Note: the PDK is modified. The flow below ran on ASAP7 with modified .lib files, in which the cells' delays, pin capacitances and power were randomly rescaled. The results are therefore not those of the original ASAP7. The other PDK files (.lef, .gds, wire RC) are unchanged.

<file path="src/rtl/pwm_mc_timer.sv">
// ---------------------------------------------------------------------------
// pwm_mc_timer
//   Multi-channel PWM timer core. A single prescaled time-base drives NUM_CH
//   compare channels. The time-base counts up, down or center-aligned
//   (up/down). The period and the compare values are double-buffered: writes
//   land in shadow registers and are copied to the active registers on the
//   update event (counter wrap). While the time-base is disabled the active
//   registers follow the shadows every cycle, so a configuration written
//   before start-up takes effect at once.
//
//   Optional build macro: PWM_ONESHOT_EN adds the oneshot input and the done
//   output. With oneshot=1 the counter stops at its wrap target on the first
//   update event after en rises. done stays set until en goes low and high
//   again.
//
// Ports
//   clk        system clock
//   rst        synchronous active-high reset
//   en         time-base enable (0 holds prescaler and counter)
//   upnotdown  1 = count up, 0 = count down (ignored in center mode)
//   center_en  1 = center-aligned up/down counting
//   prescale   tick every prescale+1 clk cycles
//   wr_en      shadow register write strobe
//   wr_addr    0 = period, 1+2k = compare1[k], 2+2k = compare2[k]
//   wr_data    write data
//   ch_en      per-channel output enable
//   ch_mode    per channel [2k+1:2k]: 00 left, 01 right, 10 window, 11 off
//   count_val  current counter value
//   update     one-clk pulse after each update event
//   pwm_out    registered PWM outputs
//   oneshot    (PWM_ONESHOT_EN only) stop on the first update event
//   done       (PWM_ONESHOT_EN only) sticky one-shot completion flag
// ---------------------------------------------------------------------------
module pwm_mc_timer #(
    parameter int NUM_CH  = 4,
    parameter int CNT_W   = 16,
    parameter int PRESC_W = 8,
    localparam int ADDR_W = $clog2(2*NUM_CH+1)
) (
    input  logic                clk,
    input  logic                rst,
    input  logic                en,
    input  logic                upnotdown,
    input  logic                center_en,
    input  logic [PRESC_W-1:0]  prescale,
    input  logic                wr_en,
    input  logic [ADDR_W-1:0]   wr_addr,
    input  logic [CNT_W-1:0]    wr_data,
    input  logic [NUM_CH-1:0]   ch_en,
    input  logic [2*NUM_CH-1:0] ch_mode,
    output logic [CNT_W-1:0]    count_val,
    output logic                update,
    output logic [NUM_CH-1:0]   pwm_out
`ifdef PWM_ONESHOT_EN
    ,
    input  logic                oneshot,
    output logic                done
`endif
);

    // Time-base state
    logic [PRESC_W-1:0] psc_reg, psc_next;
    logic [CNT_W-1:0]   count_reg, count_next;
    logic               dir_reg, dir_next;      // center mode: 1 = counting up
    logic               update_reg;
    logic               tick;
    logic               update_event;

    // Shadow / active configuration
    logic [CNT_W-1:0]              period_shadow_reg, period_active_reg;
    logic [NUM_CH-1:0][CNT_W-1:0]  cmp1_shadow_reg, cmp1_active_reg;
    logic [NUM_CH-1:0][CNT_W-1:0]  cmp2_shadow_reg, cmp2_active_reg;

    logic [NUM_CH-1:0] pwm_reg, pwm_next;

    // run: counter may advance on a tick; stop_on_wrap: freeze at wrap target
    logic run;
    logic stop_on_wrap;

`ifdef PWM_ONESHOT_EN
    logic en_d_reg;
    logic done_reg;
    logic en_rise;

    assign en_rise      = en & ~en_d_reg;
    // A rising en restarts a finished one-shot in the same cycle.
    assign run          = ~done_reg | en_rise;
    assign stop_on_wrap = oneshot;

    always_ff @(posedge clk) begin
        if (rst) begin
            en_d_reg <= 1'b0;
            done_reg <= 1'b0;
        end else begin
            en_d_reg <= en;
            if (en_rise)
                done_reg <= 1'b0;
            if (update_event && oneshot)
                done_reg <= 1'b1;
        end
    end

    assign done = done_reg;
`else
    assign run          = 1'b1;
    assign stop_on_wrap = 1'b0;
`endif

    // -----------------------------------------------------------------------
    // Prescaler and counter next-state
    // -----------------------------------------------------------------------
    always_comb begin
        tick         = en && (psc_reg == prescale);
        psc_next     = psc_reg;
        count_next   = count_reg;
        dir_next     = dir_reg;
        update_event = 1'b0;

        if (en)
            psc_next = tick ? '0 : psc_reg + 1'b1;

        if (tick && run) begin
            if (center_en) begin
                if (count_reg == '0) begin
                    // Leaving the bottom is the update event in center mode.
                    update_event = 1'b1;
                    dir_next     = 1'b1;
                    count_next   = (period_active_reg == '0) ? '0 : CNT_W'(1);
                end else if (count_reg >= period_active_reg) begin
                    // >= so a count left above a shrunk period turns around.
                    dir_next   = 1'b0;
                    count_next = count_reg - 1'b1;
                end else if (dir_reg) begin
                    count_next = count_reg + 1'b1;
                end else begin
                    count_next = count_reg - 1'b1;
                end
            end else if (upnotdown) begin
                if (count_reg >= period_active_reg) begin
                    update_event = 1'b1;
                    count_next   = '0;
                end else begin
                    count_next = count_reg + 1'b1;
                end
            end else begin
                if (count_reg == '0) begin
                    update_event = 1'b1;
                    count_next   = period_active_reg;
                end else begin
                    count_next = count_reg - 1'b1;
                end
            end

            // One-shot: park on the wrap target (only differs from the
            // normal next value in center mode, where it would move to 1).
            if (update_event && stop_on_wrap && center_en)
                count_next = '0;
        end
    end

    // -----------------------------------------------------------------------
    // PWM decode, one channel per generate instance
    // -----------------------------------------------------------------------
    generate
        for (genvar gi = 0; gi < NUM_CH; gi++) begin : g_ch
            logic [1:0]       mode;
            logic [CNT_W-1:0] c1;
            logic [CNT_W-1:0] c2;

            assign mode = ch_mode[2*gi +: 2];
            assign c1   = cmp1_active_reg[gi];
            assign c2   = cmp2_active_reg[gi];

            // Window with c1 >= c2 is empty, left with c1 = 0 is never true.
            assign pwm_next[gi] = ch_en[gi] && (
                  ((mode == 2'b00) && (count_reg <  c1))
               || ((mode == 2'b01) && (count_reg >= c1))
               || ((mode == 2'b10) && (count_reg >= c1) && (count_reg < c2)));
        end
    endgenerate

    // -----------------------------------------------------------------------
    // State registers
    // -----------------------------------------------------------------------
    always_ff @(posedge clk) begin
        if (rst) begin
            psc_reg           <= '0;
            count_reg         <= '0;
            dir_reg           <= 1'b1;
            update_reg        <= 1'b0;
            pwm_reg           <= '0;
            period_shadow_reg <= '0;
            period_active_reg <= '0;
            cmp1_shadow_reg   <= '0;
            cmp1_active_reg   <= '0;
            cmp2_shadow_reg   <= '0;
            cmp2_active_reg   <= '0;
        end else begin
            psc_reg    <= psc_next;
            count_reg  <= count_next;
            dir_reg    <= dir_next;
            update_reg <= update_event;
            pwm_reg    <= pwm_next;

            if (wr_en && (wr_addr == '0))
                period_shadow_reg <= wr_data;

            // Non-blocking read of the shadow: a write colliding with the
            // update event waits for the next one.
            if (update_event || !en)
                period_active_reg <= period_shadow_reg;

            for (int k = 0; k < NUM_CH; k++) begin
                if (wr_en && (wr_addr == ADDR_W'(2*k+1)))
                    cmp1_shadow_reg[k] <= wr_data;
                if (wr_en && (wr_addr == ADDR_W'(2*k+2)))
                    cmp2_shadow_reg[k] <= wr_data;
                if (update_event || !en) begin
                    cmp1_active_reg[k] <= cmp1_shadow_reg[k];
                    cmp2_active_reg[k] <= cmp2_shadow_reg[k];
                end
            end
        end
    end

    assign count_val = count_reg;
    assign update    = update_reg;
    assign pwm_out   = pwm_reg;

endmodule

</file>
<file path="config.mk">
export PLATFORM = asap7
export DESIGN_NAME = pwm_mc_timer
export DESIGN_NICKNAME = d
export VERILOG_FILES = /design/src/rtl/pwm_mc_timer.sv
export SDC_FILE = /design/constraint.sdc
export NUM_CORES = 1
export LEC_CHECK = 0
export ABC_CLOCK_PERIOD_IN_PS = 760
export BUFFER_PORTS_ARGS = -buffer_cell BUFx2_ASAP7_75t_R
export CORE_UTILIZATION = 50
export CORNER = TC
export DETAILED_ROUTE_END_ITERATION = 10
export GPL_ROUTABILITY_DRIVEN = 0
export GPL_TIMING_DRIVEN = 0
export PLACE_DENSITY = 0.71
export SLEW_MARGIN = 15
export SYNTH_ARGS = -nofsm -noshare
export SYNTH_HDL_FRONTEND = slang
export SYNTH_SLANG_ARGS = --single-unit
export TC_NLDM_LIB_FILES = /design/modified/asap7sc7p5t_AO_RVT_TT_nldm_211120.lib /design/modified/asap7sc7p5t_INVBUF_RVT_TT_nldm_220122.lib /design/modified/asap7sc7p5t_OA_RVT_TT_nldm_211120.lib /design/modified/asap7sc7p5t_SIMPLE_RVT_TT_nldm_211120.lib /design/modified/asap7sc7p5t_SEQ_RVT_TT_nldm_220123.lib
</file>
<file path="constraint.sdc">
# times in ps, capacitances in fF
create_clock -name clk -period 760 [get_ports clk]
set_input_delay 0 -clock clk [delete_from_list [all_inputs] [get_ports clk]]
set_output_delay 0 -clock clk [all_outputs]
set_load 1 [all_outputs]
</file>
<file path="asap7_excerpts/config.mk">
# Some lines of asap7/config.mk
# A value set with ?= is a default, which the design's own settings replace.
export DONT_USE_CELLS          = *x1p*_ASAP7* *xp*_ASAP7*
export DONT_USE_CELLS          += SDF* ICG*
export IO_PLACER_H             ?= M4
export IO_PLACER_V             ?= M5
export PLACE_DENSITY ?= 0.60
export MIN_ROUTING_LAYER       ?= M2
export MIN_CLK_ROUTING_LAYER   ?= M4
export MAX_ROUTING_LAYER       ?= M7
</file>
<file path="asap7_excerpts/tech.lef">
# Some lines of asap7/lef/asap7_tech_1x_201209.lef
LAYER M1
  TYPE ROUTING ;
  DIRECTION VERTICAL ;
  PITCH 0.036 ;
  WIDTH 0.018 ;
END M1
LAYER M2
  TYPE ROUTING ;
  DIRECTION HORIZONTAL ;
  WIDTH 0.018 ;
  PITCH 0.045 0.036 ;
END M2
LAYER M3
  TYPE ROUTING ;
  DIRECTION VERTICAL ;
  PITCH 0.036 ;
  WIDTH 0.018 ;
END M3
LAYER M4
  TYPE ROUTING ;
  DIRECTION HORIZONTAL ;
  PITCH 0.048 ;
  WIDTH 0.024 ;
END M4
LAYER M5
  TYPE ROUTING ;
  DIRECTION VERTICAL ;
  PITCH 0.048 ;
  WIDTH 0.024 ;
END M5
LAYER M6
  TYPE ROUTING ;
  DIRECTION HORIZONTAL ;
  PITCH 0.064 ;
  WIDTH 0.032 ;
END M6
LAYER M7
  TYPE ROUTING ;
  DIRECTION VERTICAL ;
  PITCH 0.064 ;
  WIDTH 0.032 ;
  TYPE ROUTING ;
  DIRECTION VERTICAL ;
END M7
# Some lines of asap7/lef/asap7sc7p5t_28_R_1x_220121a.lef
SITE asap7sc7p5t
  CLASS CORE ;
  SIZE 0.054 BY 0.270 ;
END asap7sc7p5t
</file>
<file path="asap7_excerpts/setRC.tcl">
# Some lines of asap7/setRC.tcl
# Resistance in kohm and capacitance in fF, per um of wire. Final timing uses extracted values instead.
set_layer_rc -layer M2 -resistance 4.62311E-02 -capacitance 1.84542E-01
set_layer_rc -layer M3 -resistance 3.63251E-02 -capacitance 1.53955E-01
set_layer_rc -layer M4 -resistance 2.03083E-02 -capacitance 1.89434E-01
set_layer_rc -layer M5 -resistance 1.93005E-02 -capacitance 1.71593E-01
set_layer_rc -layer M6 -resistance 1.18619E-02 -capacitance 1.76146E-01
set_layer_rc -layer M7 -resistance 1.25311E-02 -capacitance 1.47030E-01
set_wire_rc -signal -resistance 3.23151E-02 -capacitance 1.73323E-01
set_wire_rc -clock -resistance 5.13971E-02 -capacitance 1.44549E-01
</file>
<file path="asap7_excerpts/modified/cells.lib">
/* Modified .lib (not the original ASAP7 values) */
/* Excerpt of the modified library that the flow read. It holds, for a selection of cell families,
   the type with the most total area after synthesis. Some cells of the worst setup path after
   synthesis are included. Delay tables are given for some arcs of that path, cut to the rows and
   columns near its slews and loads. Where several tables fit an arc's edges, the slowest sets its
   delay; tables that set no delay on this path are left out. The other tables are samples, cut to
   their first index points. All files have the units and conditions of the first. Other cells,
   attributes and tables are omitted. */
/* /design/modified/asap7sc7p5t_AO_RVT_TT_nldm_211120.lib (modified) */
library (asap7sc7p5t_AO_RVT_TT_nldm_211120) {
  delay_model : table_lookup;
  capacitive_load_unit (1,ff);
  leakage_power_unit : "1pW";
  time_unit : "1ps";
  voltage_unit : "1V";
  nom_voltage : 0.7;
  lu_table_template (delay_template_7x7_x1) {
    variable_1 : input_net_transition;
    variable_2 : total_output_net_capacitance;
  }
  cell (AO21x1_ASAP7_75t_R) {
    area : 0.08748;
    leakage_power () {
      value : 47.3199;
    }
    pin (Y) {
      direction : output;
      function : "(A1 * A2) + (B)";
      max_capacitance : 46.08;
      timing () {
        related_pin : "B";
        timing_sense : positive_unate;
        timing_type : combinational;
        when : "(!A1 * A2)";
        cell_fall (delay_template_7x7_x1) {
          index_1 ("5, 10");
          index_2 ("0.72, 1.44");
          values ( \
            "32.4636, 37.2235", \
            "34.4111, 39.1714" \
          );
        }
      }
    }
    pin (A1) {
      direction : input;
      capacitance : 0.528224;
    }
    pin (A2) {
      direction : input;
      capacitance : 0.541519;
    }
    pin (B) {
      direction : input;
      capacitance : 0.5422;
    }
  }
}
/* /design/modified/asap7sc7p5t_INVBUF_RVT_TT_nldm_220122.lib (modified) */
library (asap7sc7p5t_INVBUF_RVT_TT_nldm_211120) {
  lu_table_template (delay_template_7x7_x1) {
    variable_1 : input_net_transition;
    variable_2 : total_output_net_capacitance;
  }
  cell (BUFx2_ASAP7_75t_R) {
    area : 0.0729;
    leakage_power () {
      value : 65.4845;
    }
    pin (Y) {
      direction : output;
      function : "A";
      max_capacitance : 92.16;
    }
    pin (A) {
      direction : input;
      capacitance : 0.577021;
    }
  }
  cell (BUFx6f_ASAP7_75t_R) {
    area : 0.1458;
    pin (Y) {
      direction : output;
      function : "A";
      max_capacitance : 184.32;
      timing () {
        related_pin : "A";
        timing_sense : positive_unate;
        timing_type : combinational;
        cell_fall (delay_template_7x7_x1) {
          index_1 ("20, 40");
          index_2 ("5.76, 11.52, 23.04");
          values ( \
            "42.7316, 49.589, 61.793", \
            "53.8762, 60.9718, 73.2759" \
          );
        }
      }
    }
    pin (A) {
      direction : input;
      capacitance : 1.2991;
    }
  }
  cell (INVx1_ASAP7_75t_R) {
    area : 0.04374;
    leakage_power () {
      value : 22.5099;
    }
    pin (Y) {
      direction : output;
      function : "!A";
      max_capacitance : 46.08;
      timing () {
        related_pin : "A";
        timing_sense : negative_unate;
        timing_type : combinational;
        cell_rise (delay_template_7x7_x1) {
          index_1 ("5, 10");
          index_2 ("0.72, 1.44");
          values ( \
            "9.4628, 13.4825", \
            "11.9181, 15.9138" \
          );
        }
      }
    }
    pin (A) {
      direction : input;
      capacitance : 0.471145;
    }
  }
}
/* /design/modified/asap7sc7p5t_OA_RVT_TT_nldm_211120.lib (modified) */
library (asap7sc7p5t_OA_RVT_TT_nldm_211120) {
  lu_table_template (delay_template_7x7_x1) {
    variable_1 : input_net_transition;
    variable_2 : total_output_net_capacitance;
  }
  power_lut_template (power_template_7x7_x1) {
    variable_1 : input_transition_time;
    variable_2 : total_output_net_capacitance;
  }
  cell (OA211x2_ASAP7_75t_R) {
    area : 0.11664;
    leakage_power () {
      value : 77.6385;
    }
    pin (Y) {
      direction : output;
      function : "(A1 * B * C) + (A2 * B * C)";
      max_capacitance : 92.16;
      internal_power () {
        related_pin : "C";
        when : "(!A1 * A2 * B)";
        rise_power (power_template_7x7_x1) {
          index_1 ("5, 10");
          index_2 ("1.44, 2.88, 5.76");
          values ( \
            "0.20617, 0.212942, 0.221594", \
            "0.20401, 0.210935, 0.220182" \
          );
        }
      }
    }
    pin (A1) {
      direction : input;
      capacitance : 0.414878;
    }
    pin (A2) {
      direction : input;
      capacitance : 0.439372;
    }
    pin (B) {
      direction : input;
      capacitance : 0.33474;
    }
    pin (C) {
      direction : input;
      capacitance : 0.343786;
    }
  }
  cell (OA21x2_ASAP7_75t_R) {
    area : 0.10206;
    pin (Y) {
      direction : output;
      function : "(A1 * B) + (A2 * B)";
      max_capacitance : 92.16;
      timing () {
        related_pin : "A2";
        timing_sense : positive_unate;
        timing_type : combinational;
        cell_fall (delay_template_7x7_x1) {
          index_1 ("10, 20, 40");
          index_2 ("1.44, 2.88");
          values ( \
            "29.1308, 33.1497", \
            "32.7855, 36.8029", \
            "39.7671, 43.8076" \
          );
        }
      }
    }
    pin (A1) {
      direction : input;
      capacitance : 0.471481;
    }
    pin (A2) {
      direction : input;
      capacitance : 0.497157;
    }
    pin (B) {
      direction : input;
      capacitance : 0.486756;
    }
  }
}
/* /design/modified/asap7sc7p5t_SIMPLE_RVT_TT_nldm_211120.lib (modified) */
library (asap7sc7p5t_SIMPLE_RVT_TT_nldm_211120) {
  lu_table_template (delay_template_7x7_x1) {
    variable_1 : input_net_transition;
    variable_2 : total_output_net_capacitance;
  }
  power_lut_template (power_template_7x7_x1) {
    variable_1 : input_transition_time;
    variable_2 : total_output_net_capacitance;
  }
  cell (AND2x2_ASAP7_75t_R) {
    area : 0.08748;
    leakage_power () {
      value : 73.3951;
    }
    pin (Y) {
      direction : output;
      function : "(A * B)";
      max_capacitance : 92.16;
    }
    pin (A) {
      direction : input;
      capacitance : 0.367328;
    }
    pin (B) {
      direction : input;
      capacitance : 0.400005;
    }
  }
  cell (AND5x2_ASAP7_75t_R) {
    area : 0.2916;
    pin (Y) {
      direction : output;
      function : "(A * B * C * D * E)";
      max_capacitance : 368.64;
      timing () {
        related_pin : "E";
        timing_sense : positive_unate;
        timing_type : combinational;
        cell_rise (delay_template_7x7_x1) {
          index_1 ("20, 40");
          index_2 ("5.76, 11.52");
          values ( \
            "79.0632, 98.7516", \
            "83.5991, 103.276" \
          );
        }
      }
    }
    pin (A) {
      direction : input;
      capacitance : 0.758035;
    }
    pin (B) {
      direction : input;
      capacitance : 0.721218;
    }
    pin (C) {
      direction : input;
      capacitance : 0.743142;
    }
    pin (D) {
      direction : input;
      capacitance : 0.72019;
    }
    pin (E) {
      direction : input;
      capacitance : 0.71055;
    }
  }
  cell (MAJx2_ASAP7_75t_R) {
    area : 0.13122;
    leakage_power () {
      value : 151.414;
    }
    pin (Y) {
      direction : output;
      function : "(A * B) + (A * C) + (B * C)";
      max_capacitance : 92.16;
      timing () {
        related_pin : "A";
        timing_sense : positive_unate;
        timing_type : combinational;
        cell_rise (delay_template_7x7_x1) {
          index_1 ("5, 10, 20");
          index_2 ("1.44, 2.88");
          values ( \
            "25.2955, 29.7842", \
            "27.0174, 31.4971", \
            "30.7932, 35.2554" \
          );
        }
      }
    }
    pin (A) {
      direction : input;
      capacitance : 0.591642;
    }
    pin (B) {
      direction : input;
      capacitance : 1.11643;
    }
    pin (C) {
      direction : input;
      capacitance : 0.94942;
    }
  }
  cell (NAND2x1_ASAP7_75t_R) {
    area : 0.08748;
    leakage_power () {
      value : 66.6019;
    }
    pin (Y) {
      direction : output;
      function : "(!A) + (!B)";
      max_capacitance : 46.08;
      timing () {
        related_pin : "B";
        timing_sense : negative_unate;
        timing_type : combinational;
        cell_rise (delay_template_7x7_x1) {
          index_1 ("20, 40");
          index_2 ("0.72, 1.44");
          values ( \
            "15.0385, 18.9613", \
            "20.0868, 25.4389" \
          );
        }
      }
      internal_power () {
        related_pin : "B";
        rise_power (power_template_7x7_x1) {
          index_1 ("5, 10, 20");
          index_2 ("0.72, 1.44, 2.88");
          values ( \
            "0.217162, 0.225801, 0.232798", \
            "0.208619, 0.215387, 0.223216", \
            "0.200168, 0.205317, 0.213118" \
          );
        }
      }
    }
    pin (A) {
      direction : input;
      capacitance : 0.960478;
    }
    pin (B) {
      direction : input;
      capacitance : 0.960621;
    }
  }
  cell (NOR2x1_ASAP7_75t_R) {
    area : 0.08748;
    leakage_power () {
      value : 59.9058;
    }
    pin (Y) {
      direction : output;
      function : "(!A * !B)";
      max_capacitance : 46.08;
    }
    pin (A) {
      direction : input;
      capacitance : 0.89121;
    }
    pin (B) {
      direction : input;
      capacitance : 0.90529;
    }
  }
  cell (NOR2x2_ASAP7_75t_R) {
    area : 0.1458;
    pin (Y) {
      direction : output;
      function : "(!A * !B)";
      max_capacitance : 92.16;
      timing () {
        related_pin : "A";
        timing_sense : negative_unate;
        timing_type : combinational;
        cell_fall (delay_template_7x7_x1) {
          index_1 ("10, 20, 40");
          index_2 ("1.44, 2.88, 5.76");
          values ( \
            "15.985, 19.746, 27.118", \
            "20.7873, 25.1318, 32.5361", \
            "27.6211, 33.5228, 42.8305" \
          );
        }
      }
    }
    pin (A) {
      direction : input;
      capacitance : 1.7184;
    }
    pin (B) {
      direction : input;
      capacitance : 1.82524;
    }
  }
  cell (OR3x1_ASAP7_75t_R) {
    area : 0.08748;
    leakage_power () {
      value : 35.5631;
    }
    pin (Y) {
      direction : output;
      function : "(A) + (B) + (C)";
      max_capacitance : 46.08;
      timing () {
        related_pin : "A";
        timing_sense : positive_unate;
        timing_type : combinational;
        cell_rise (delay_template_7x7_x1) {
          index_1 ("5, 10");
          index_2 ("0.72, 1.44, 2.88");
          values ( \
            "15.1674, 18.6561, 25.286", \
            "17.0777, 20.5598, 27.2002" \
          );
        }
      }
    }
    pin (A) {
      direction : input;
      capacitance : 0.644745;
    }
    pin (B) {
      direction : input;
      capacitance : 0.602838;
    }
    pin (C) {
      direction : input;
      capacitance : 0.603149;
    }
  }
  cell (XNOR2x2_ASAP7_75t_R) {
    area : 0.16038;
    leakage_power () {
      value : 130.095;
    }
    pin (Y) {
      direction : output;
      function : "(A * B) + (!A * !B)";
      max_capacitance : 92.16;
      timing () {
        related_pin : "A";
        timing_sense : positive_unate;
        timing_type : combinational;
        when : "B";
        cell_rise (delay_template_7x7_x1) {
          index_1 ("5, 10");
          index_2 ("1.44, 2.88, 5.76");
          values ( \
            "23.9082, 27.943, 34.8722", \
            "25.1688, 29.2031, 36.1336" \
          );
        }
      }
    }
    pin (A) {
      direction : input;
      capacitance : 0.768397;
    }
    pin (B) {
      direction : input;
      capacitance : 0.742875;
    }
  }
}
/* /design/modified/asap7sc7p5t_SEQ_RVT_TT_nldm_220123.lib (modified) */
library (asap7sc7p5t_SEQ_RVT_TT_nldm_220123) {
  lu_table_template (delay_template_7x7) {
    variable_1 : input_net_transition;
    variable_2 : total_output_net_capacitance;
  }
  power_lut_template (passive_power_template_7x1) {
    variable_1 : input_transition_time;
  }
  cell (DFFHQNx1_ASAP7_75t_R) {
    area : 0.2916;
    leakage_power () {
      value : 87.3001;
    }
    pin (QN) {
      direction : output;
      function : "IQN";
      max_capacitance : 46.08;
      timing () {
        related_pin : "CLK";
        timing_sense : non_unate;
        timing_type : rising_edge;
        cell_rise (delay_template_7x7) {
          index_1 ("5, 10");
          index_2 ("0.72, 1.44");
          values ( \
            "89.5515, 98.8587", \
            "92.8476, 102.165" \
          );
        }
      }
    }
    pin (CLK) {
      direction : input;
      capacitance : 0.498473;
      internal_power () {
        when : "(!D * !QN)";
        fall_power (passive_power_template_7x1) {
          index_1 ("5, 10, 20");
          values ( \
            "0.395948, 0.393579, 0.389509" \
          );
        }
      }
    }
    pin (D) {
      direction : input;
      capacitance : 0.586763;
    }
    ff (IQN,IQNN) {
      clocked_on : "CLK";
      next_state : "!D";
    }
  }
}
</file>
Results with the modified .lib:
Cells and area after synthesis, for the excerpt's cell types

Instances and area:

| library cell     | count | total area (µm²) |
|---|---|---|
| DFFHQNx1         | 318   | 92.729 |
| OA211x2          | 324   | 37.791 |
| NAND2x1          | 326   | 28.518 |
| BUFx2            | 309   | 22.526 |
| XNOR2x2          | 66    | 10.585 |
| INVx1            | 236   | 10.323 |
| AO21x1           | 47    | 4.112 |
| OR3x1            | 38    | 3.324 |
| AND2x2           | 35    | 3.062 |
| OA21x2           | 29    | 2.960 |
| MAJx2            | 21    | 2.756 |
| NOR2x1           | 16    | 1.400 |
| BUFx6f           | 6     | 0.875 |
| AND5x2           | 2     | 0.583 |
| NOR2x2           | 1     | 0.146 |
| other types (28) | 339   | 40.095 |
| all cells        | 2113  | 261.784 |

Worst setup path after synthesis, arc by arc

OpenSTA, ideal clock, no wires.

Path kind: reg-to-reg
Launch clock arrival: 0.0 ps

Arc by arc:

| library cell | timing arc | edges      | slew at the input (ps) | output load (fF) | arc delay (ps) | arrival at the output (ps) |
|---|---|---|---|---|---|---|
| DFFHQNx1     | CLK->QN    | rise->rise | 0.0                    | 1.30             | 93.7           | 93.7 |
| BUFx6f       | A->Y       | rise->rise | 44.8                   | 6.24             | 51.6           | 145.4 |
| AND5x2       | E->Y       | rise->rise | 26.5                   | 2.80             | 70.4           | 215.8 |
| AND5x2       | D->Y       | rise->rise | 35.6                   | 3.30             | 75.0           | 290.8 |
| AND3x1       | B->Y       | rise->rise | 38.5                   | 1.30             | 49.6           | 340.3 |
| BUFx6f       | A->Y       | rise->rise | 27.4                   | 6.64             | 44.9           | 385.2 |
| NOR2x2       | A->Y       | rise->fall | 26.3                   | 1.46             | 23.0           | 408.2 |
| OA21x2       | A2->Y      | fall->fall | 22.2                   | 0.54             | 31.0           | 439.2 |
| AO21x1       | B->Y       | fall->fall | 9.9                    | 1.30             | 38.2           | 477.4 |
| BUFx6f       | A->Y       | fall->fall | 21.5                   | 8.59             | 46.9           | 524.4 |
| BUFx12f      | A->Y       | fall->fall | 26.6                   | 22.61            | 54.2           | 578.6 |
| BUFx12f      | A->Y       | fall->fall | 35.5                   | 9.61             | 50.7           | 629.3 |
| NAND2x1      | B->Y       | fall->rise | 21.6                   | 0.33             | 13.3           | 642.6 |
| OA211x2      | B->Y       | rise->rise | 27.8                   | 0.68             | 35.1           | 677.7 |
| BUFx3        | A->Y       | rise->rise | 13.2                   | 0.59             | 30.5           | 708.1 |

Arrival: 708.1 ps
Data required time: 721.2 ps
Path slack: 13.0 ps

Results with the modified .lib:
==> reports/results.tsv <==
stage	metric	value	unit
status	outcome	finished, final reports clean	
synthesis	synthAdderAreaFrac	1.05	%
detailed_routing	wl_per_cell	2.78	µm
setup_path	critPathArrivalTime	910	ps
sta	worst_pin_slew	151	ps
layout	n_fill_cell	2641	
detailed_routing	wirelength	7030	µm
grt	grt_pass1_wl	10100	µm
clock_network	cts_tree	built	
setup_path	critPathKind	reg -> reg	
power_and_ir_drop	internal-power	617	µW
power_and_ir_drop	total_leakage_power	0.141	µW
synthesis	yosysTopAreaCell	DFFHQNx1	
clock_network	htree_levels	1	
clock_network	root_buffer	BUFx8	
setup_path	r2r_cells	11	
synthesis	synth_area_leaders	DFFHQNx1 35%, OA211x2 14%, NAND2x1 11%	
layout	fin_nets	2395	
placed_design	place_area	271	µm²
synthesis	ys_ff_latch	318	
floorplan	start_util	50.5	%
setup_path	r2r-end	g_ch[0].c2[1]$_SDFFE_PP0P_	
floorplan	rows	84	
sta	slew_viol_final	0	
synthesis	syn_inst	2113	
setup_path	r2r_slack	0.5	ps
sta	fin_skew	16.6	ps
synthesis	avgSynthCellArea	0.124	µm²
synthesis	synth-compound-area-share	24.0	%
synthesis	yosysTopAreaCellShare	35.4	%
sta	post-route-min-period	760	ps
synthesis	yosysUniqueCellTypes	43	
detailed_routing	drt_pass1_iterations	4	
power_and_ir_drop	pwr-share-seq	42.0	%
floorplan	dieArea	619	µm²
clock_network	cts_buffers	18	
synthesis	yosys.area_share.simple	17.6	%
synthesis	ys_async_sr_fraction	0	%
sta	setup_tns	0	ps
grt	gr-total-overflow	0	
detailed_routing	dr_total_vias	19900	
detailed_routing	drcViolationCount	0	
flow_run	maxCapViolCount	0	
layout	drive_above_1_share	51.3	%
worst_hold_path	min_path_type	in -> reg	
layout	diodes	0	
detailed_routing	via_per_inst	7.87	
power_and_ir_drop	netSwitchingFraction	31.5	%
placed_design	io_buffers	66	
floorplan	dieHeight	24.9	µm
clock_network	clkTransAtPathRegs	36	ps
setup_path	worstPathMaxFanout	10	
layout	area_growth	11.5	%
setup_path	critPathCaptureType	flip-flop	
sta	relSlewSlack	52.7	%
grt	grtUsageTotal	13.4	%
sta	hold_violations	0	
clock_network	clockBufferDepth	3	
synthesis	synth_comb_area_leader	compound AO/OA/AOI/OAI gates	
power_and_ir_drop	power.switching	284	µW
layout	final_area	292	µm²
worst_hold_path	min-delay-start	ch_en[0]	
setup_path	rr_startpoint	count_val[5]$_SDFFE_PP0P_	
layout	fin_util	56.3	%
synthesis	syn_nets	2159	
worst_hold_path	min_to	pwm_out[0]$_SDFF_PP0_	
synthesis	synth_flop_cell	DFFHQNx1	
grt	grt_max_degree	25	
grt	grt_pass1_vias	17400	
placed_design	dp.final_hpwl	4830	µm
sta	whs	5.60	ps
detailed_routing	drt_iter0_drc	488	
worst_hold_path	hold_depth	8	
synthesis	synth_xor_area_share	4.66	%
setup_path	required	910	ps
detailed_routing	ant_nets	0	
synthesis	yosysSeqAreaShare	35.4	%
synthesis	ys_top_cells_by_count	326 x NAND2x1, 324 x OA211x2, 318 x DFFHQNx1	
power_and_ir_drop	clkPwrFrac	37.8	%
sta	period_share	99.9	%
floorplan	core	518	µm²
floorplan	io_pins	67	
power_and_ir_drop	vdd_drop_max	1.49	mV
synthesis	syn_area	262	µm²
synthesis	ys.warnings.count	1	
sta	setup-violations-final	0	
sta	fmax	1.32	GHz
power_and_ir_drop	pwr-share-comb	20.2	%
clock_network	clock_latency	180	ps
floorplan	die_w	24.9	µm
synthesis	yosysMostFrequentCell	NAND2x1	
power_and_ir_drop	p_per_area	3090	nW/µm²
clock_network	cts.sinks	318	
setup_path	start_kind	flip-flop	
==> metal layers <==
metal / track usage, % / share of wire [%] / wire length (µm) / up-vias
M6: 0 / 0.014 / 1 / 0
M3: 26.5 / 46 / 3240 / 1445
M1: - / - / - / 7344
M2: 32.6 / 36 / 2550 / 11000
M5: 2.41 / 2.9 / 206 / 4
M7: 0 / 0 / 0 / -
M4: 3.73 / 15 / 1040 / 126
==> final cells by class <==
| cell class | instances | area, µm² | share of cell area (%) |
|---|---|---|---|
| clock buffer | 22 | 6.33 | 2.17 |
| sequential | 318 | 92.8 | 31.8 |
| tap | 168 | 4.90 | 1.68 |
| multi-input combinational | 1131 | 124 | 42.5 |
| timing repair buffer | 218 | 17.2 | 5.91 |
| inverter | 237 | 10.5 | 3.61 |
| clock inverter | 8 | 0.991 | 0.340 |
| buffer | 425 | 35.1 | 12.0 |
==> cell families (layout without fill, tap and decap cells) <==
kind of cell / Yosys count / in the layout
AOI/OAI and AO/OA: 527 / 527
xor gates and xnor gates: 76 / 76
adders and majority gates: 21 / 21
DFF: 318 / 318
buffers and inverters: 664 / 910
and+or+nand+nor: 507 / 507
==> power groups by stage <==
stage / Combinational (µW) / Clock (µW) / Sequential (µW)
5_1_grt: 189 / 354 / 380
2_1_floorplan: 138 / 0 / 389
6_report: 182 / 341 / 378
3_5_place_dp: 165 / 0 / 393
3_3_place_gp: 163 / 0 / 393
4_1_cts: 180 / 340 / 378
==> how the worst max path moves through the flow <==
stage	startpoint	to	slack, ps	cells after the start
after floorplan	count_val[4]$_SDFFE_PP0P_	period_active_reg[2]$_SDFFE_PP0P_	13	14
after detailed placement	count_val[0]$_SDFFE_PP0P_	g_ch[2].c1[13]$_SDFFE_PP0P_	-72	13
after CTS	count_val[7]$_SDFFE_PP0P_	g_ch[3].c1[15]$_SDFFE_PP0P_	1	12
final	count_val[5]$_SDFFE_PP0P_	g_ch[0].c2[1]$_SDFFE_PP0P_	0.5	11
after global routing	count_val[5]$_SDFFE_PP0P_	g_ch[0].c2[8]$_SDFFE_PP0P_	-1	11
after global placement	count_val[0]$_SDFFE_PP0P_	g_ch[2].c1[9]$_SDFFE_PP0P_	-75	13
==> timing repair <==
item,4_1_cts,5_1_grt
setup endpoints to repair,147,141
gates resized for setup,39,22
setup buffers,8,7
hold buffers,129,0
pin swaps,3,2
endpoints found under the hold margin,172,0
gates cloned,8,0
==> layout by cell type, fill, tap and decap left out, types with 9 or more instances in the layout <==
master	count
BUFx2	494
NAND2x1	326
OA211x2	324
DFFHQNx1	313
INVx1	233
BUFx3	120
XNOR2x2	66
AO21x1	46
OR3x1	38
AND2x2	35
OA21x2	29
AO22x1	28
AND3x1	21
MAJx2	21
OR2x2	19
AND4x1	18
OAI21x1	17
BUFx16f	17
AOI21x1	16
NOR2x1	15
BUFx12f	15
AO221x1	15
OR4x1	13
BUFx6f	10
XOR2x2	10
AOI22x1	9
OR5x1	9
==> through the flow <==
step	power, µW	worst slack [ps]	instances
2_1_floorplan	527	13.0	2113
3_3_place_gp	556	-75.0	2347
3_5_place_dp	558	-72.5	2347
4_1_cts	898	1.20	2522
5_1_grt	922	-1.07	2527
6_report	901	0.467	2527
==> worst max-delay path, cell delays in order (launching register included) <==
cell and delay [ps]:
DFFHQNx1 162, INVx1 83, OA221x2 72, AO22x1 40
OA211x2 53, NOR2x1 27, AO21x2 53, BUFx6f 58
BUFx12f 57, BUFx6f 51, OA211x2 36, BUFx3 31
No activity file was read; power rests on OpenSTA's default activity.
